<file path="src/rtl/product_bcd_converter_pkg.sv">
// Shared types and constants for the binary-to-BCD converter.
package product_bcd_pkg;

  // Converter control states.
  typedef enum logic [1:0] {
    IDLE  = 2'd0,
    SHIFT = 2'd1,
    DONE  = 2'd2
  } state_e;

  // Width of one packed BCD digit.
  localparam int DIGIT_W = 4;

  // Digits at or above this value get +3 before each shift.
  localparam int ADD3_THRESH = 5;

  // Width of the bit counter that sequences BIN_WIDTH shift steps.
  function automatic int count_width(input int bw);
    return (bw > 1) ? $clog2(bw) : 1;
  endfunction

endpackage

</file>
<file path="src/rtl/product_bcd_converter_if.sv">
// Request/result bundle between the product source and the BCD converter.
//
// Handshake: the master raises start with bin_in valid; the slave accepts
// it only while busy is low (IDLE). busy stays high for the whole
// conversion, and done pulses for one cycle when bcd_out/blank hold the new
// result. start seen while busy is high is dropped, not queued.
interface product_bcd_converter_if #(
  parameter int BIN_WIDTH = 16,
  parameter int DIGITS    = 5
);
  logic                   start;
  logic [BIN_WIDTH-1:0]   bin_in;
  logic                   busy;
  logic                   done;
  logic [4*DIGITS-1:0]    bcd_out;
  logic [DIGITS-1:0]      blank;

  modport master (
    output start, bin_in,
    input  busy, done, bcd_out, blank
  );

  modport slave (
    input  start, bin_in,
    output busy, done, bcd_out, blank
  );
endinterface

</file>
<file path="src/rtl/product_bcd_converter_adjust.sv">
// Double-dabble digit correction: add 3 to a BCD digit that is 5 or more.
module bcd_digit_adjust
  import product_bcd_pkg::*;
(
  input  logic [DIGIT_W-1:0] din,
  output logic [DIGIT_W-1:0] dout
);

  // Pre-shift correction so the doubled digit carries correctly into the next.
  always_comb begin
    dout = din;
    if (din >= DIGIT_W'(ADD3_THRESH)) dout = din + DIGIT_W'(3);
  end

endmodule

</file>
<file path="src/rtl/product_bcd_converter.sv">
// Sequential double-dabble converter: one input bit per clock, result plus
// a leading-zero blanking mask for the 7-segment driver.
module product_bcd_converter
  import product_bcd_pkg::*;
#(
  parameter int BIN_WIDTH = 16,
  parameter int DIGITS    = 5
) (
  input  logic                  clk,
  input  logic                  reset,
  product_bcd_converter_if.slave bus,
  output state_e                state_dbg
);

  localparam int CW = count_width(BIN_WIDTH);
  localparam int SW = DIGIT_W * DIGITS;
  localparam logic [DIGITS-1:0] BLANK_RST = {{(DIGITS-1){1'b1}}, 1'b0};

  state_e                state;
  logic [BIN_WIDTH-1:0]  bin_reg;
  logic [SW-1:0]         scratch;
  logic [SW-1:0]         scratch_adj;
  logic [SW-1:0]         scratch_next;
  logic [CW-1:0]         count;
  logic [DIGITS-1:0]     blank_next;
  logic [SW-1:0]         bcd_q;
  logic [DIGITS-1:0]     blank_q;
  logic                  done_q;

  // One add-3 corrector per digit of the scratch register.
  for (genvar g = 0; g < DIGITS; g++) begin : g_adj
    bcd_digit_adjust u_adj (
      .din  (scratch[DIGIT_W*g +: DIGIT_W]),
      .dout (scratch_adj[DIGIT_W*g +: DIGIT_W])
    );
  end

  // Adjusted scratch shifted left with the next binary MSB entering bit 0.
  always_comb begin
    scratch_next = SW'({scratch_adj, bin_reg[BIN_WIDTH-1]});
  end

  // Leading-zero mask of the value about to be published; units never blank.
  always_comb begin
    logic seen;
    seen       = 1'b0;
    blank_next = '0;
    for (int i = DIGITS - 1; i >= 1; i--) begin
      if (scratch_next[DIGIT_W*i +: DIGIT_W] != '0) seen = 1'b1;
      blank_next[i] = ~seen;
    end
  end

  // Control FSM, shift datapath and registered result outputs.
  always_ff @(posedge clk or negedge reset) begin
    if (!reset) begin
      state   <= IDLE;
      bin_reg <= '0;
      scratch <= '0;
      count   <= '0;
      bcd_q   <= '0;
      blank_q <= BLANK_RST;
      done_q  <= 1'b0;
    end else begin
      done_q <= 1'b0;
      unique case (state)
        IDLE: begin
          if (bus.start) begin
            bin_reg <= bus.bin_in;
            scratch <= '0;
            count   <= '0;
            state   <= SHIFT;
          end
        end
        SHIFT: begin
          scratch <= scratch_next;
          bin_reg <= bin_reg << 1;
          count   <= count + CW'(1);
          if (count == CW'(BIN_WIDTH - 1)) begin
            bcd_q   <= scratch_next;
            blank_q <= blank_next;
            done_q  <= 1'b1;
            state   <= DONE;
          end
        end
        DONE:    state <= IDLE;
        default: state <= IDLE;
      endcase
    end
  end

  // busy is a pure decode of state so it drops the same edge DONE is left.
  always_comb begin
    bus.busy    = (state != IDLE);
    bus.done    = done_q;
    bus.bcd_out = bcd_q;
    bus.blank   = blank_q;
    state_dbg   = state;
  end

endmodule

</file>
<file path="src/flat_wrapper.sv">
// flat-port wrapper written by rule: the top's interface ports become plain ports
module product_bcd_converter_flat import product_bcd_pkg::*;
#(
  parameter int BIN_WIDTH = 16,
  parameter int DIGITS    = 5
)
  (clk, reset, state_dbg, bus_start, bus_bin_in, bus_busy, bus_done, bus_bcd_out, bus_blank);
  product_bcd_converter_if #(.BIN_WIDTH(BIN_WIDTH), .DIGITS(DIGITS)) bus_i ();
  input  logic clk;
  input  logic reset;
  output state_e state_dbg;
  input wire logic [$bits(bus_i.start)-1:0] bus_start;
  input wire logic [$bits(bus_i.bin_in)-1:0] bus_bin_in;
  output wire logic [$bits(bus_i.busy)-1:0] bus_busy;
  output wire logic [$bits(bus_i.done)-1:0] bus_done;
  output wire logic [$bits(bus_i.bcd_out)-1:0] bus_bcd_out;
  output wire logic [$bits(bus_i.blank)-1:0] bus_blank;
  assign bus_i.start = bus_start;
  assign bus_i.bin_in = bus_bin_in;
  assign bus_busy = bus_i.busy;
  assign bus_done = bus_i.done;
  assign bus_bcd_out = bus_i.bcd_out;
  assign bus_blank = bus_i.blank;
  product_bcd_converter #(.BIN_WIDTH(BIN_WIDTH), .DIGITS(DIGITS)) u_core (.clk(clk), .reset(reset), .bus(bus_i), .state_dbg(state_dbg));
endmodule
</file>
<file path="config.mk">
export PLATFORM = ihp-sg13g2
export DESIGN_NAME = product_bcd_converter_flat
export DESIGN_NICKNAME = d
export VERILOG_FILES = /design/src/rtl/product_bcd_converter_pkg.sv /design/src/rtl/product_bcd_converter_if.sv /design/src/rtl/product_bcd_converter_adjust.sv /design/src/rtl/product_bcd_converter.sv /design/src/flat_wrapper.sv
export SDC_FILE = /design/constraint.sdc
export NUM_CORES = 1
export LEC_CHECK = 0
export BUFFER_PORTS_ARGS = -buffer_cell sg13g2_buf_2
export CAP_MARGIN = 40
export CORE_UTILIZATION = 49
export DETAILED_ROUTE_END_ITERATION = 6
export GPL_TIMING_DRIVEN = 0
export PLACE_DENSITY = 0.8
export SYNTH_ARGS = -nofsm -noshare
export SYNTH_HDL_FRONTEND = slang
export SYNTH_SLANG_ARGS = --single-unit
</file>
<file path="constraint.sdc">
create_clock -name clk -period 2.4 [get_ports clk]
set_input_delay 0.12 -clock clk [delete_from_list [all_inputs] [get_ports clk]]
set_output_delay 0.12 -clock clk [all_outputs]
set_load 0.01 [all_outputs]
</file>
<file path="ihp-sg13g2_excerpts/config.mk">
# From ihp-sg13g2/config.mk (excerpt)
# The design's config.mk overrides what is set with ?=.
export DONT_USE_CELLS += \
sg13g2_lgcp_1 \
sg13g2_sighold \
sg13g2_slgcp_1 \
sg13g2_dfrbp_2
export MIN_ROUTING_LAYER    ?= Metal2
export MAX_ROUTING_LAYER    ?= Metal5
</file>
<file path="ihp-sg13g2_excerpts/tech.lef">
# From ihp-sg13g2/lef/sg13g2_tech.lef (excerpt)
LAYER Metal1
  TYPE ROUTING ;
  DIRECTION HORIZONTAL ;
  PITCH 0.42 ;
  WIDTH 0.16 ;
END Metal1
LAYER Metal2
  TYPE ROUTING ;
  DIRECTION VERTICAL ;
  PITCH 0.48 ;
  WIDTH 0.20 ;
END Metal2
LAYER Metal3
  TYPE ROUTING ;
  DIRECTION HORIZONTAL ;
  PITCH 0.42 ;
  WIDTH 0.20 ;
END Metal3
LAYER Metal4
  TYPE ROUTING ;
  DIRECTION VERTICAL ;
  PITCH 0.48 ;
  WIDTH 0.20 ;
END Metal4
LAYER Metal5
  TYPE ROUTING ;
  DIRECTION HORIZONTAL ;
  PITCH 0.42 ;
  WIDTH 0.20 ;
END Metal5
# From ihp-sg13g2/lef/sg13g2_stdcell.lef (excerpt)
SITE CoreSite
  CLASS CORE ;
  SIZE 0.48 BY 3.78 ;
END CoreSite
</file>
<file path="ihp-sg13g2_excerpts/setRC.tcl">
# From ihp-sg13g2/setRC.tcl (excerpt)
# Resistance in kohm and capacitance in pF, per um of wire. Final timing uses extracted values instead.
set_layer_rc -layer Metal2 -resistance 2.53519E-03 -capacitance 1.69121E-04
set_layer_rc -layer Metal3 -resistance 1.54329E-03 -capacitance 1.82832E-04
set_layer_rc -layer Metal4 -resistance 6.31424E-04 -capacitance 1.66454E-04
set_layer_rc -layer Metal5 -resistance 6.84051E-04 -capacitance 8.57431E-05
set_wire_rc -signal -resistance 2.07259E-03 -capacitance 1.73072E-04
set_wire_rc -clock -resistance 2.48603E-03 -capacitance 1.44812E-04
</file>
<file path="ihp-sg13g2_excerpts/cells.lib">
/* An excerpt, not the whole library; the values are those that the flow read. Cells: for some kinds
   of gate, the type with the most instances after synthesis (run 1). It also covers part of the
   worst setup path after synthesis (run 1). Some of that path's arcs have their delay table, with
   only the index points near the path's slews and loads. Other cells, attributes and tables are
   omitted. */
/* ihp-sg13g2/lib/sg13g2_stdcell_typ_1p20V_25C.lib */
library (sg13g2_stdcell_typ_1p20V_25C) {
  delay_model : table_lookup;
  capacitive_load_unit (1,pf);
  leakage_power_unit : "1pW";
  time_unit : "1ns";
  voltage_unit : "1V";
  input_threshold_pct_fall : 50;
  input_threshold_pct_rise : 50;
  nom_temperature : 25;
  nom_voltage : 1.2;
  output_threshold_pct_fall : 50;
  output_threshold_pct_rise : 50;
  slew_lower_threshold_pct_fall : 20;
  slew_lower_threshold_pct_rise : 20;
  slew_upper_threshold_pct_fall : 80;
  slew_upper_threshold_pct_rise : 80;
  operating_conditions (sg13g2_stdcell_typ_1p20V_25C) {
    process : 1;
    temperature : 25;
    voltage : 1.2;
  }
  lu_table_template (TIMING_DELAY_7x7ds1) {
    variable_1 : input_net_transition;
    variable_2 : total_output_net_capacitance;
  }
  cell (sg13g2_a21oi_1) {
    area : 9.072;
    cell_leakage_power : 114.477;
    pin (Y) {
      direction : "output";
      function : "!((A1*A2)+B1)";
      timing () {
        related_pin : "A1";
        timing_sense : negative_unate;
        timing_type : combinational;
        cell_fall (TIMING_DELAY_7x7ds1) {
          index_1 ("0.0966, 0.174");
          index_2 ("0.001, 0.0234");
          values ( \
            "0.0686326, 0.176287", \
            "0.0868663, 0.213236" \
          );
        }
      }
    }
    pin (A1) {
      direction : "input";
      capacitance : 0.00301392;
    }
    pin (A2) {
      direction : "input";
      capacitance : 0.00304949;
    }
    pin (B1) {
      direction : "input";
      capacitance : 0.00287829;
    }
  }
  cell (sg13g2_and3_1) {
    area : 12.7008;
    pin (X) {
      direction : "output";
      function : "(A*B*C)";
      timing () {
        related_pin : "C";
        timing_sense : positive_unate;
        timing_type : combinational;
        cell_rise (TIMING_DELAY_7x7ds1) {
          index_1 ("0.0966, 0.174, 0.3294");
          index_2 ("0.001, 0.0234");
          values ( \
            "0.132, 0.208011", \
            "0.152779, 0.230248", \
            "0.18448, 0.264937" \
          );
        }
      }
    }
    pin (A) {
      direction : "input";
      capacitance : 0.00253572;
    }
    pin (B) {
      direction : "input";
      capacitance : 0.00251441;
    }
    pin (C) {
      direction : "input";
      capacitance : 0.00252248;
    }
  }
  cell (sg13g2_buf_1) {
    area : 7.2576;
    pin (X) {
      direction : "output";
      function : "A";
      timing () {
        related_pin : "A";
        timing_sense : positive_unate;
        timing_type : combinational;
        cell_rise (TIMING_DELAY_7x7ds1) {
          index_1 ("0.0186, 0.0966, 0.174");
          index_2 ("0.001, 0.0234, 0.039");
          values ( \
            "0.0497009, 0.115315, 0.158891", \
            "0.0829743, 0.149228, 0.192875", \
            "0.103788, 0.170779, 0.214343" \
          );
        }
      }
    }
    pin (A) {
      direction : "input";
      capacitance : 0.00226339;
    }
  }
  cell (sg13g2_buf_8) {
    area : 23.5872;
    pin (X) {
      direction : "output";
      function : "A";
      timing () {
        related_pin : "A";
        timing_sense : positive_unate;
        timing_type : combinational;
        cell_rise (TIMING_DELAY_7x7ds1) {
          index_1 ("0.0186, 0.0966");
          index_2 ("0.001, 0.1872");
          values ( \
            "0.0558704, 0.128711", \
            "0.0936785, 0.167695" \
          );
        }
      }
    }
    pin (A) {
      direction : "input";
      capacitance : 0.00856578;
    }
  }
  cell (sg13g2_dfrbpq_1) {
    area : 48.9888;
    cell_leakage_power : 510.516;
    pin (Q) {
      direction : "output";
      function : "IQ";
      timing () {
        related_pin : "CLK";
        timing_sense : non_unate;
        timing_type : rising_edge;
        cell_rise (TIMING_DELAY_7x7ds1) {
          index_1 ("0.0186, 0.0966");
          index_2 ("0.001, 0.0234");
          values ( \
            "0.156312, 0.221556", \
            "0.193883, 0.259702" \
          );
        }
      }
    }
    pin (CLK) {
      direction : "input";
      capacitance : 0.00276968;
    }
    pin (D) {
      direction : "input";
      capacitance : 0.00141962;
    }
    pin (RESET_B) {
      direction : "input";
      capacitance : 0.00508666;
    }
    ff (IQ,IQN) {
      clear : "RESET_B'";
      clocked_on : "CLK";
      next_state : "D";
    }
  }
  cell (sg13g2_mux2_1) {
    area : 18.144;
    cell_leakage_power : 246.339;
    pin (X) {
      direction : "output";
      function : "(!S*A0)+(S*A1)";
    }
    pin (A0) {
      direction : "input";
      capacitance : 0.00278055;
    }
    pin (A1) {
      direction : "input";
      capacitance : 0.00288461;
    }
    pin (S) {
      direction : "input";
      capacitance : 0.00505031;
    }
  }
  cell (sg13g2_nand2_1) {
    area : 7.2576;
    pin (Y) {
      direction : "output";
      function : "!(A*B)";
      timing () {
        related_pin : "A";
        timing_sense : negative_unate;
        timing_type : combinational;
        cell_fall (TIMING_DELAY_7x7ds1) {
          index_1 ("0.0186, 0.0966");
          index_2 ("0.001, 0.0234");
          values ( \
            "0.0301493, 0.124142", \
            "0.0529312, 0.165599" \
          );
        }
      }
    }
    pin (A) {
      direction : "input";
      capacitance : 0.00288593;
    }
    pin (B) {
      direction : "input";
      capacitance : 0.00297812;
    }
  }
  cell (sg13g2_nor2_1) {
    area : 7.2576;
    cell_leakage_power : 82.9235;
    pin (Y) {
      direction : "output";
      function : "!(A+B)";
    }
    pin (A) {
      direction : "input";
      capacitance : 0.00304068;
    }
    pin (B) {
      direction : "input";
      capacitance : 0.00291906;
    }
  }
  cell (sg13g2_nor4_2) {
    area : 21.7728;
    pin (Y) {
      direction : "output";
      function : "!(A+B+C+D)";
      timing () {
        related_pin : "C";
        timing_sense : negative_unate;
        timing_type : combinational;
        cell_rise (TIMING_DELAY_7x7ds1) {
          index_1 ("0.0186, 0.0966");
          index_2 ("0.001, 0.0468");
          values ( \
            "0.0914896, 0.366506", \
            "0.115165, 0.392629" \
          );
        }
      }
    }
    pin (A) {
      direction : "input";
      capacitance : 0.00575888;
    }
    pin (B) {
      direction : "input";
      capacitance : 0.00571716;
    }
    pin (C) {
      direction : "input";
      capacitance : 0.00567206;
    }
    pin (D) {
      direction : "input";
      capacitance : 0.00553397;
    }
  }
}
</file>
Yosys cells after proc, flatten, opt, wreduce, memory -nomap -nowiden
Index checks and enable logic that the tools add are counted.
Word-level totals
  register bits: 67
  input bits: 19
  output and inout bits: 29
  word-level logic and storage cells: 56
Operators by class
  add/sub/neg operators: 6
  order comparisons: 5
  equal/unequal tests: 4
  multiplexer cells: 20
  bitwise operators: 4
  reduce and logical (&&, ||, !) cells: 10
Operator list (number)
  $pmux W20 S2: 1
  $pmux W16 S2: 1
  $ge A4 B3 Y1 const B: 5
  $mux W20: 1
  $mux W4: 5
  $add A4 B2 Y4 const B: 4
  $mux W16: 1
  $reduce_bool A4 Y1: 4
  $pmux W4 S2: 1
  $mux W1: 6
  $reduce_and A2 Y1: 3
  $add A4 B1 Y4 const B: 1
  $eq A4 B4 Y1 const B: 1
  $mux W2: 2
  $not A1 Y1: 4
  $pmux W2 S2: 1
  $reduce_bool A2 Y1: 2
  $add A3 B2 Y3 const B: 1
  $mux W3: 1
  $eq A2 B1 Y1 const B: 1
  $logic_not A2 Y1: 1
  $ne A2 B1 Y1 const B: 1
  $ne A2 B2 Y1 const B: 1

Logic depth before layout (Yosys ltp)
Gate-level depths: netlist (run 1).
  depth after elaboration: 8
  gate-level depth with buffers: 7
  depth with buffers taken out: 5

Cells and area by module
From an unflattened synthesis (run 1), not the netlist that was laid out.
Unflattened totals
  cell total of the unflattened synthesis: 281
  area total of the unflattened synthesis: 6000.0 µm²
Modules (own cells, without submodules)
  product_bcd_converter: times used 1, cells each 216, area each 5283.5 µm², sequential area each 3282.2 µm²
  bcd_digit_adjust: times used 5, cells each 13, area each 143.3 µm², sequential area each 0.0 µm²

Worst setup path after synthesis (run 1)
No wires, ideal clock.
  kind: register -> register
  from: register u_core.state[0] (netlist: u_core.state_dbg[0])
  to: register u_core.blank_q[1] (netlist: u_core.bus.blank[1])
  library setup time: 0.128 ns
  data arrival time: 0.946 ns
  required time: 2.272 ns
  slack: 1.326 ns
  cell stages (with the launch flop): 8
  path buffers: 2
  period minus slack after synthesis: 1.074 ns
  cells stage by stage: dfrbpq_1 > buf_8 > nor2b_2 > and3_1 > buf_1 > nand2_1 > nor4_2 > a21oi_1
Between the ends
  cells in the longest elaborated chain, start to end: 2
Ends and longest elaborated chain
  from (decl): line product_bcd_converter.sv:19  | state_e state;
  from (signal assigned): line product_bcd_converter.sv:57  | state <= IDLE;
  from (signal assigned): line product_bcd_converter.sv:72  | state <= SHIFT;
  from (signal assigned): line product_bcd_converter.sv:83  | state <= DONE;
  $eq A2 B1 Y1: line product_bcd_converter.sv:66  | unique case (state)
  $reduce_and A2 Y1 (no line)
  to (signal assigned): line product_bcd_converter.sv:81  | blank_q <= blank_next;
  to (decl): line product_bcd_converter.sv:27  | logic [DIGITS-1:0] blank_q;
Every way passes these cells.
A chain may end at the register's enable or synchronous reset.

Worst setup path after layout (run 1)
  from: register u_core.state[0] (netlist: u_core.state_dbg[0])
  to: register u_core.bcd_q[9] (netlist: u_core.bus.bcd_out[9])
Between the ends
  cells in the longest elaborated chain, start to end: 2
Ends and longest elaborated chain
  $eq A2 B1 Y1: line product_bcd_converter.sv:66
  $reduce_and A2 Y1 (no line)
  to (signal assigned): line product_bcd_converter.sv:80  | bcd_q <= scratch_next;
  to (decl): line product_bcd_converter.sv:26  | logic [SW-1:0] bcd_q;
Every way passes these cells.

Use of the excerpt's cells after synthesis (run 1)
Cells by type
  dfrbpq_1: number 67, total area 3282.2 µm²
  mux2_1: number 40, total area 725.8 µm²
  nor2_1: number 39, total area 283.0 µm²
  a21oi_1: number 36, total area 326.6 µm²
  nand2_1: number 14, total area 101.6 µm²
  buf_1: number 12, total area 87.1 µm²
  buf_8: number 3, total area 70.8 µm²
  and3_1: number 3, total area 38.1 µm²
  nor4_2: number 1, total area 21.8 µm²
  types not in the excerpt (16): number 120, total area 1062.9 µm²
  all cells: number 335, total area 5999.8 µm²

Cell delays on the worst setup path before layout (run 1)
No wires, ideal clock.
Start of the path
  kind: register -> register
  launch clock arrival: 0.0000 ns
Arcs
  dfrbpq_1: arc CLK -> Q, transitions rise -> rise, slew at the input 0.0000 ns, output load 0.0187 pF, cell delay 0.1988 ns, output arrival 0.1988 ns
  buf_8: arc A -> X, transitions rise -> rise, slew at the input 0.0851 ns, output load 0.0267 pF, cell delay 0.0983 ns, output arrival 0.2971 ns
  nor2b_2: arc B_N -> Y, transitions rise -> rise, slew at the input 0.0297 ns, output load 0.0181 pF, cell delay 0.1345 ns, output arrival 0.4317 ns
  and3_1: arc C -> X, transitions rise -> rise, slew at the input 0.1021 ns, output load 0.0023 pF, cell delay 0.1379 ns, output arrival 0.5695 ns
  buf_1: arc A -> X, transitions rise -> rise, slew at the input 0.0307 ns, output load 0.0121 pF, cell delay 0.0875 ns, output arrival 0.6570 ns
  nand2_1: arc A -> Y, transitions rise -> fall, slew at the input 0.0592 ns, output load 0.0085 pF, cell delay 0.0766 ns, output arrival 0.7336 ns
  nor4_2: arc C -> Y, transitions fall -> rise, slew at the input 0.0694 ns, output load 0.0060 pF, cell delay 0.1371 ns, output arrival 0.8707 ns
  a21oi_1: arc A1 -> Y, transitions rise -> fall, slew at the input 0.1178 ns, output load 0.0014 pF, cell delay 0.0758 ns, output arrival 0.9464 ns
End of the path
  data arrival time: 0.9464 ns
  required time: 2.2724 ns
  slack: 1.3260 ns

==> impl_metrics.yaml, run 1 <==
setup_path:
  r2r_cells: 10
  r2r_start: "u_core.state_dbg[0]"
  cp_slowest_stage_delay_ns: 0.23
  cp_cell_sequence: "buf_8 -> buf_1 -> nor2b_2 -> and3_1 -> buf_1 -> buf_4 -> buf_1 -> buf_8 -> buf_1 -> a21oi_1"
  required_ns: 2.60
  critPathCaptureType: "flip-flop"
  reg2reg_to: "u_core.bus.bcd_out[9]"
  critical_path.top_delay_family: "buffers and inverters"
  arrival_ns: 2.01
  ff2ff_setup_slack_ns: 0.60
  critical_path_buf_inv_count: 7
  cp_num_cells: 10
  crit_type: "flip-flop to flip-flop"
  crit_path_top_delay_cell: "buf_1"
  cp-endpoint: "u_core.bus.bcd_out[9]"
  cp_common_cell: "buf_1"
  startpoint_type: "flip-flop"
  crit_path_start: "u_core.state_dbg[0]"
  cp_max_fo: 8
clock_tree:
  hold_buffers: 0
  cts_resized: 0
  cts-htree-levels: 4
  post-cts-setup-buffers: 0
  clk_pin_slew_ns: 0.03
  cts_sinks: 67
  cts_tree: "done"
  clock_latency_ns: 0.33
  root_buffer: "buf_4"
  cts_max_path_buffers: 2
  numCtsBuffers: 17
place:
  dpl-instance-area_um2: 6640
  io_buffers: 46
  place_congestion: 0.464
  hpwl_um: 8410
yosys:
  yosys-top-cells-area: "dfrbpq_1 55%, mux2_1 12%, a21oi_1 5.4%, o21ai_1 5.3%, nor2_1 4.7%"
  synth_cell_types: 25
  synth_top_area_cell: "dfrbpq_1"
  yosys_warnings: 1
  ys_seq_elements: 67
  syn-instance-count: 335
  syn-cell-area_um2: 6000
  yosysSeqAreaShare_pct: 54.7
  netlist.area_leader.share_pct: 54.7
  yosysMostFrequentCell: "dfrbpq_1"
  syn_nets: 354
  avgSynthCellArea_um2: 17.9
  synth_common_cells: "67 x dfrbpq_1, 40 x mux2_1, 39 x nor2_1, 36 x a21oi_1, 35 x o21ai_1"
  synth_ff_type: "dfrbpq_1"
global_route:
  grt_pass1_vias: 2669
  grt_max_degree: 17
  antenna_found_initial: 0
  grt_overflow: 0
  grt_pass1_wl_um: 17700
  grt_use_total_pct: 7.49
worst_hold_path:
  worst_hold_path_type: "input port to flip-flop"
drt:
  wl_metal3_um: 4490
  post_drt_wl_per_cell_um: 25.4
  drcViolationCount: 0
  firstDrtPassIters: 4
  metal4_length_um: 315
  num_vias: 2678
  antenna_left: 0
  routedLengthmetal2_um: 6410
  routed_wl_um: 11200
  vias_per_cell: 6.06
  drtIter0Drc: 185
final_layout:
  final_area_um2: 7110
  finalNetCount: 450
  area_delta_synth_final_pct: 18.4
  antenna_cells: 0
  drive_gt1_share_pct: 17.2
  fin_util_pct: 60.8
sta:
  max_slew_margin_pct: 89.9
  rsz0062_at_grt: "false"
  period_needed_ns: 1.80
  setup_viol: 0
  worst_slew_pin_slew_ns: 0.252
  fin_tns_setup_ns: 0
  worst_hold_slack_ns: 0.0503
  skew_ns: 0.00477
  drv_slew: 0
  drv_fanout: 1
  timing.fmax_mhz: 554
  final-hold-violation-count: 0
  fin_crit_sh_pct: 75.2
floorplanning:
  coreArea_um2: 11700
  ioPinCount: 48
  rows: 28
  die-area_um2: 21200
  initial_core_util_pct: 51.4
  dieWidth_um: 146
  tap_cells: 0
  die_h_um: 146
run_status:
  violations: "max-fanout violations"
  status: "finished with violations"
power_and_ir_drop:
  power.density_nw_per_um2: 684
  total_power_mw: 4.86
  ir_drop_mv: 8.46
  p_leak_nw: 334
run:
  maxCapViolCount: 0
kinds of logic (layout without fill, tap and decap cells):
kind of cell              after synthesis  in the layout  synth area share [%]
AOI/OAI and AO/OA                      83             83                  13.0
xor gates and xnor gates                4              4                 0.968
buffers and inverters                  47            154                  6.11
DFF                                    67             67                  54.7
muxes                                  40             40                  12.1
other                                   1              1                 0.121
and+or+nand+nor                        93             93                  13.0
metal layers:
layer | global-route usage [%] | share of wire (%) | vias up
Metal1 | - | - | 1404
Metal2 | 20.5 | 57 | 1216
Metal3 | 10.6 | 40 | 58
Metal4 | 0.0866 | 2.8 | 0
Metal5 | 0 | 0 | -
cell type report:
cell class,instances,area [um2]
clock buffer,17,392
inverter,24,131
clock inverter,13,70.8
sequential,67,3280
timing repair buffer,77,642
multi-input combinational,220,2340
buffer,23,236
fill,591,4580
tie,1,7.26
tightest hold or removal path: cells and delay by family:
family / cells / cell delay (ns)
buf+inv: 1 / 0.06
simple gates: 1 / 0.04
compound gates: 2 / 0.14
placed cells by master (no fill, tap or decap):
master    count
dfrbpq_1     67
nor2b_1       3
nand2b_1      4
and3_1        3
tielo         1
and2_1        3
buf_1        43
xnor2_1       4
nor3_1       13
nand3b_1      2
mux2_1       40
nor4_2        1
nor2b_2       1
buf_8        19
a21oi_1      36
or2_1         2
a21o_1        2
a22oi_1      10
o21ai_1      35
nor2_1       39
nand3_1       8
buf_4         2
buf_2        53
nand2_1      14
inv_1        37
through the flow:
stage / instances / setup slack, ns
after floorplan: 335 / 1.33
after global placement: 381 / 1.20
after detailed placement: 412 / 0.590
after CTS: 442 / 0.564
after global routing: 442 / 0.420
final: 442 / 0.596
how the worst min path moves through the flow:
stage,start,to,slack (ns),depth (start not counted)
2_1_floorplan,reset,u_core.bin_reg[0],0.22,0
3_3_place_gp,u_core.bus.blank[4],u_core.bus.blank[4],0.29,2
3_5_place_dp,u_core.bus.bcd_out[12],u_core.bus.bcd_out[12],0.29,2
4_1_cts,bus_bin_in[0],u_core.bin_reg[0],0.04,4
5_1_grt,bus_bin_in[0],u_core.bin_reg[0],0.01,4
6_report,bus_bin_in[0],u_core.bin_reg[0],0.05,4
power breakdown:
group          total [mW]  internal, mW  switching [mW]
registers            2.42          2.21           0.211
clock network       0.835         0.518           0.317
logic                1.60         0.772           0.831
total                4.86          3.50            1.36
Power figures use the tool's default switching activity.
==> inputs of run 2 (changes only) <==
--- a/config.mk
+++ b/config.mk
@@ -5,12 +5,13 @@
 export SDC_FILE = /design/constraint.sdc
 export NUM_CORES = 1
 export LEC_CHECK = 0
+export ABC_AREA = 1
 export BUFFER_PORTS_ARGS = -buffer_cell sg13g2_buf_2
 export CAP_MARGIN = 40
 export CORE_UTILIZATION = 49
 export DETAILED_ROUTE_END_ITERATION = 6
 export GPL_TIMING_DRIVEN = 0
-export PLACE_DENSITY = 0.8
+export PLACE_DENSITY = 0.81
 export SYNTH_ARGS = -nofsm -noshare
 export SYNTH_HDL_FRONTEND = slang
 export SYNTH_SLANG_ARGS = --single-unit
==> constraint.sdc (replaced) <==
create_clock -name clk -period 1.8 [get_ports clk]
set_input_delay 0.09 -clock clk [delete_from_list [all_inputs] [get_ports clk]]
set_output_delay 0.09 -clock clk [all_outputs]
set_load 0.01 [all_outputs]
==> impl_metrics.yaml, run 2 <==
sta:
  period_needed_ns: 1.29
  final-hold-violation-count: 0
  drv_slew: 0
  rsz0062_at_grt: "false"
  worst_hold_slack_ns: 0.0138
  max_slew_margin_pct: 90.4
  fin_tns_setup_ns: 0
  setup_ws_ns: 0.506
  drv_fanout: 1
  worst_slew_pin_slew_ns: 0.239
  setup_viol: 0
  skew_ns: 0.00678
  fin_crit_sh_pct: 71.9
  timing.fmax_mhz: 773
setup_path:
  reg2reg_to: "u_core.bus.bcd_out[14]"
  arrival_ns: 1.51
  r2r_start: "u_core.count[0]"
  cp_slowest_stage_delay_ns: 0.21
  critPathCaptureType: "flip-flop"
  r2r_cells: 6
  startpoint_type: "flip-flop"
  required_ns: 2.02
  crit_path_top_delay_cell: "dfrbpq_1"
  crit_type: "flip-flop to flip-flop"
  ff2ff_setup_slack_ns: 0.51
  cp_max_fo: 8
  cp_cell_sequence: "nand3_1 -> nor3_2 -> buf_8 -> buf_2 -> buf_1 -> mux2_1"
clock_tree:
  cts_max_path_buffers: 2
  numCtsBuffers: 17
  root_buffer: "buf_4"
  clk_pin_slew_ns: 0.03
  cts_tree: "done"
  cts_sinks: 67
  cts_resized: 0
  cts-htree-levels: 4
  clock_latency_ns: 0.34
yosys:
  synth_top_area_cell: "dfrbpq_1"
  syn-cell-area_um2: 5720
  ys_seq_elements: 67
  synth_common_cells: "67 x dfrbpq_1, 54 x nand2_1, 50 x nor2_1, 43 x o21ai_1, 36 x inv_1"
  syn_nets: 372
  avgSynthCellArea_um2: 16.2
  syn-instance-count: 353
  synth_xor_xnor_area_share_pct: 1.78
  yosysMostFrequentCell: "dfrbpq_1"
  yosysSeqAreaShare_pct: 57.4
  yosys_warnings: 1
  synth_compound_area_share_pct: 12.8
  synth_ff_type: "dfrbpq_1"
  synth_comb_area_leader: "simple AND/OR/NAND/NOR gates"
  netlist.area_leader.share_pct: 57.4
  synth.mux.area_fraction_pct: 3.17
  yosys-top-cells-area: "dfrbpq_1 57%, nand2_1 6.9%, o21ai_1 6.8%, nor2_1 6.3%, a21oi_1 5.2%"
  synth_cell_types: 20
  synthSimpleGateAreaFrac_pct: 19.0
place:
  dpl-instance-area_um2: 6300
  io_buffers: 46
  place_inst: 422
  place_congestion: 0.518
  hpwl_um: 8000
  dp_slack_ns: 0.505
drt:
  firstDrtPassIters: 4
  routed_wl_um: 10400
  post_drt_wl_per_cell_um: 22.8
  drtIter0Drc: 168
  num_vias: 2633
  vias_per_cell: 5.77
  antenna_left: 0
  drcViolationCount: 0
worst_hold_path:
  hold_path_depth: 4
  hold-path-endpoint: "u_core.bin_reg[5]"
  hold_start: "bus_bin_in[5]"
  worst_hold_path_type: "input port to flip-flop"
global_route:
  grt_use_total_pct: 7.32
  grt_pass1_vias: 2730
  grt_max_degree: 17
  grt_pass1_wl_um: 16600
  antenna_found_initial: 0
  grt_overflow: 0
final_layout:
  fin_util_pct: 60.0
  mostFrequentLayoutCells: "67 x dfrbpq_1, 54 x nand2_1, 50 x nor2_1"
  fin_cells: 456
  final_area_um2: 6830
  drive_gt1_share_pct: 16.4
  layout_commonest_cell: "dfrbpq_1"
  antenna_cells: 0
  area_delta_synth_final_pct: 19.5
  finalNetCount: 464
floorplanning:
  initial_core_util_pct: 50.2
  die_h_um: 143
  ioPinCount: 48
  die-area_um2: 20500
  rows: 28
  tap_cells: 0
  dieWidth_um: 143
  coreArea_um2: 11400
power_and_ir_drop:
  ir_drop_mv: 10.3
  comb_power_share_pct: 28.7
  pwr-share-seq_pct: 52.4
  total_power_mw: 5.96
  switching_power_mw: 1.70
  p_leak_nw: 326
  clkPwrFrac_pct: 18.9
  p_int_mw: 4.26
  power.share.switching_pct: 28.5
  power.density_nw_per_um2: 873
run_status:
  status: "finished with violations"
  violations: "max-fanout violations"
run:
  maxCapViolCount: 0
## run 2: cell type report
cell class,count,area [um2]
Buffer,15,129
Clock buffer,17,392
Clock inverter,13,70.8
Fill cell,603,4550
Inverter,36,196
Multi-Input combinational cell,234,2100
Sequential cell,67,3280
Tie cell,1,7.26
Timing Repair Buffer,73,650
## run 2: repair_timing
action                                  CTS  global route
endpoints found under the hold margin     3             1
setup buffers                             0             0
hold buffers                              3             1
endpoints found under the setup margin    0             0
## run 2: metal layers
layer | track usage, % | vias to the layer above | routed length [um]
Metal1 | - | 1381 | -
Metal2 | 18.2 | 1205 | 5290
Metal3 | 11.8 | 47 | 4850
Metal4 | 0.0912 | 0 | 279
Metal5 | 0 | - | 0
## run 2: power by group through the flow
stage / clock [mW] / combinational (mW) / sequential [mW]
after floorplan: 0 / 1.09 / 3.13
after CTS: 1.14 / 1.73 / 3.12
final: 1.13 / 1.71 / 3.12
after global routing: 1.21 / 1.95 / 3.17
after detailed placement: 0 / 1.72 / 3.14
after global placement: 0 / 1.60 / 3.12
## run 2: logic make-up (layout without fill, tap and decap cells)
family | Yosys count | in the layout
muxes | 10 | 10
xor gates and xnor gates | 7 | 7
AOI/OAI and AO/OA | 80 | 80
buffers and inverters | 51 | 154
DFF | 67 | 67
and+or+nand+nor | 137 | 137
other | 1 | 1
## run 2: worst max-delay path by stage
stage / cells after the start / endpoint / startpoint
3_3_place_gp: 9 / u_core.bus.blank[1] / u_core.scratch[17]
2_1_floorplan: 8 / u_core.bus.blank[1] / u_core.count[0]
5_1_grt: 9 / u_core.bus.blank[1] / u_core.scratch[17]
6_report: 6 / u_core.bus.bcd_out[14] / u_core.count[0]
3_5_place_dp: 6 / u_core.bus.bcd_out[18] / u_core.count[0]
4_1_cts: 6 / u_core.bus.bcd_out[19] / u_core.count[0]
## run 2: worst max-delay path: cells and delay by family (launching register included)
kind / cells / cell delay, ns
flops: 1 / 0.21
buf+inv: 3 / 0.42
mux: 1 / 0.21
simple gates: 2 / 0.34
==> inputs of run 3 (changes only) <==
--- a/config.mk
+++ b/config.mk
@@ -5,13 +5,13 @@
 export SDC_FILE = /design/constraint.sdc
 export NUM_CORES = 1
 export LEC_CHECK = 0
-export ABC_AREA = 1
+export ABC_AREA = 0
 export BUFFER_PORTS_ARGS = -buffer_cell sg13g2_buf_2
 export CAP_MARGIN = 40
 export CORE_UTILIZATION = 49
 export DETAILED_ROUTE_END_ITERATION = 6
 export GPL_TIMING_DRIVEN = 0
-export PLACE_DENSITY = 0.81
+export PLACE_DENSITY = 0.8
 export SYNTH_ARGS = -nofsm -noshare
 export SYNTH_HDL_FRONTEND = slang
 export SYNTH_SLANG_ARGS = --single-unit
==> constraint.sdc (replaced) <==
create_clock -name clk -period 1.2 [get_ports clk]
set_input_delay 0.06 -clock clk [delete_from_list [all_inputs] [get_ports clk]]
set_output_delay 0.06 -clock clk [all_outputs]
set_load 0.01 [all_outputs]
==> impl_metrics.yaml, run 3 (synthesis results as in run 1) <==
final_layout:
  drive_gt1_share_pct: 21.9
  final_area_um2: 7680
  fin_cells: 470
  area_delta_synth_final_pct: 28.0
  mostFrequentLayoutCells: "65 x dfrbpq_1, 58 x buf_2, 40 x buf_1, 40 x mux2_1, 37 x nor2_1"
  layout_commonest_cell: "dfrbpq_1"
  antenna_cells: 0
  fin_util_pct: 65.7
  finalNetCount: 478
drt:
  routed_wl_um: 12600
  routedLengthmetal2_um: 7200
  firstDrtPassIters: 4
  vias_per_cell: 6.22
  post_drt_wl_per_cell_um: 26.8
  drcViolationCount: 0
  antenna_left: 0
  wl_metal3_um: 4800
  num_vias: 2924
  metal4_length_um: 588
  drtIter0Drc: 208
power_and_ir_drop:
  pwr-share-seq_pct: 47.2
  comb_power_share_pct: 36.5
  power.density_nw_per_um2: 1340
  power.share.switching_pct: 28.5
  switching_power_mw: 2.94
  clkPwrFrac_pct: 16.3
  p_leak_nw: 321
  ir_drop_mv: 10.4
  total_power_mw: 10.3
  p_int_mw: 7.38
clock_tree:
  clk_pin_slew_ns: 0.03
  cts-htree-levels: 4
  cts_max_path_buffers: 2
  cts_sinks: 67
  clock_latency_ns: 0.33
  numCtsBuffers: 17
  cts_tree: "done"
  root_buffer: "buf_4"
floorplanning:
  ioPinCount: 48
  die-area_um2: 21200
  die_h_um: 146
  tap_cells: 0
  rows: 28
  dieWidth_um: 146
  coreArea_um2: 11700
  initial_core_util_pct: 51.4
sta:
  fin_crit_sh_pct: 96.5
  timing.fmax_mhz: 864
  period_needed_ns: 1.16
  setup_ws_ns: 0.0420
  fin_tns_setup_ns: 0
  rsz0062_at_grt: "true"
  setup_viol: 0
  skew_ns: 0.00684
  worst_slew_pin_slew_ns: 0.253
  final-hold-violation-count: 0
  worst_hold_slack_ns: 0.0217
  drv_fanout: 1
  max_slew_margin_pct: 89.9
  drv_slew: 0
global_route:
  grt_overflow: 0
  grt_pass1_vias: 2779
  antenna_found_initial: 0
  grt_max_degree: 17
  grt_pass1_wl_um: 19200
  grt_use_total_pct: 8.14
setup_path:
  crit_type: "flip-flop to flip-flop"
  critPathCaptureType: "flip-flop"
  arrival_ns: 1.36
  startpoint_type: "flip-flop"
  cp_max_fo: 6
  r2r_start: "u_core.scratch[12]"
  reg2reg_to: "u_core.bus.blank[1]"
  required_ns: 1.40
  ff2ff_setup_slack_ns: 0.04
  r2r_cells: 6
worst_hold_path:
  hold_start: "bus_bin_in[3]"
  worst_hold_path_type: "input port to flip-flop"
  hold_path_depth: 3
  hold-path-endpoint: "u_core.bin_reg[3]"
run_status:
  violations: "max-fanout violations"
  status: "finished with violations"
place:
  dpl-instance-area_um2: 6640
  place_inst: 412
  place_congestion: 0.464
  hpwl_um: 8410
  dp_slack_ns: -0.610
  io_buffers: 46
run:
  maxCapViolCount: 0
## run 3: what timing repair did
action                     in CTS  in global routing
resized for setup              39                 19
hold buffers                    7                  5
pin swaps                       9                  9
hold endpoints to repair        6                  5
setup buffers                  16                  7
setup endpoints to repair      62                 37
## run 3: worst max-delay path by stage
stage	from	depth (start not counted)	slack, ns	end
4_1_cts	u_core.scratch[12]	8	0.002	u_core.bus.blank[3]
5_1_grt	u_core.state_dbg[0]	7	-0.03	u_core.bus.blank[1]
6_report	u_core.scratch[12]	6	0.04	u_core.bus.blank[1]
2_1_floorplan	u_core.state_dbg[0]	7	0.13	u_core.bus.blank[1]
3_3_place_gp	u_core.state_dbg[0]	6	0.002	u_core.scratch[19]
3_5_place_dp	u_core.state_dbg[0]	10	-0.61	u_core.bus.bcd_out[9]
## run 3: routing by layer
layer / track usage (%) / vias up / part of all wire (%)
Metal3: 11.1 / 107 / 38
Metal4: 0.130 / 5 / 4.7
Metal1: - / 1465 / -
Metal5: 0 / - / 0.26
Metal2: 22.8 / 1347 / 57
## run 3: power by group through the flow
stage	Sequential (mW)	Combinational (mW)	Clock, mW
floorplan	4.83	2.15	0
global placement	4.83	2.93	0
detailed placement	4.86	3.18	0
CTS	4.85	3.54	1.69
global route	4.95	4.10	1.82
finish	4.87	3.77	1.68
## run 3: cell type report
class                      instances  area [um2]
fill                             509        4010
sequential                        67        3290
multi-input combinational        220        2360
timing repair buffer             109        1230
clock buffer                      17         392
buffer                            19         203
inverter                          24         132
clock inverter                    13        70.8
tie                                1        7.26
## run 3: worst max-delay path, stage by stage, from the launching register on
cell,delay (ns)
dfrbpq_2,0.21
buf_16,0.08
buf_1,0.07
nor2_1,0.18
a22oi_1,0.18
nor4_2,0.21
a21oi_1,0.10
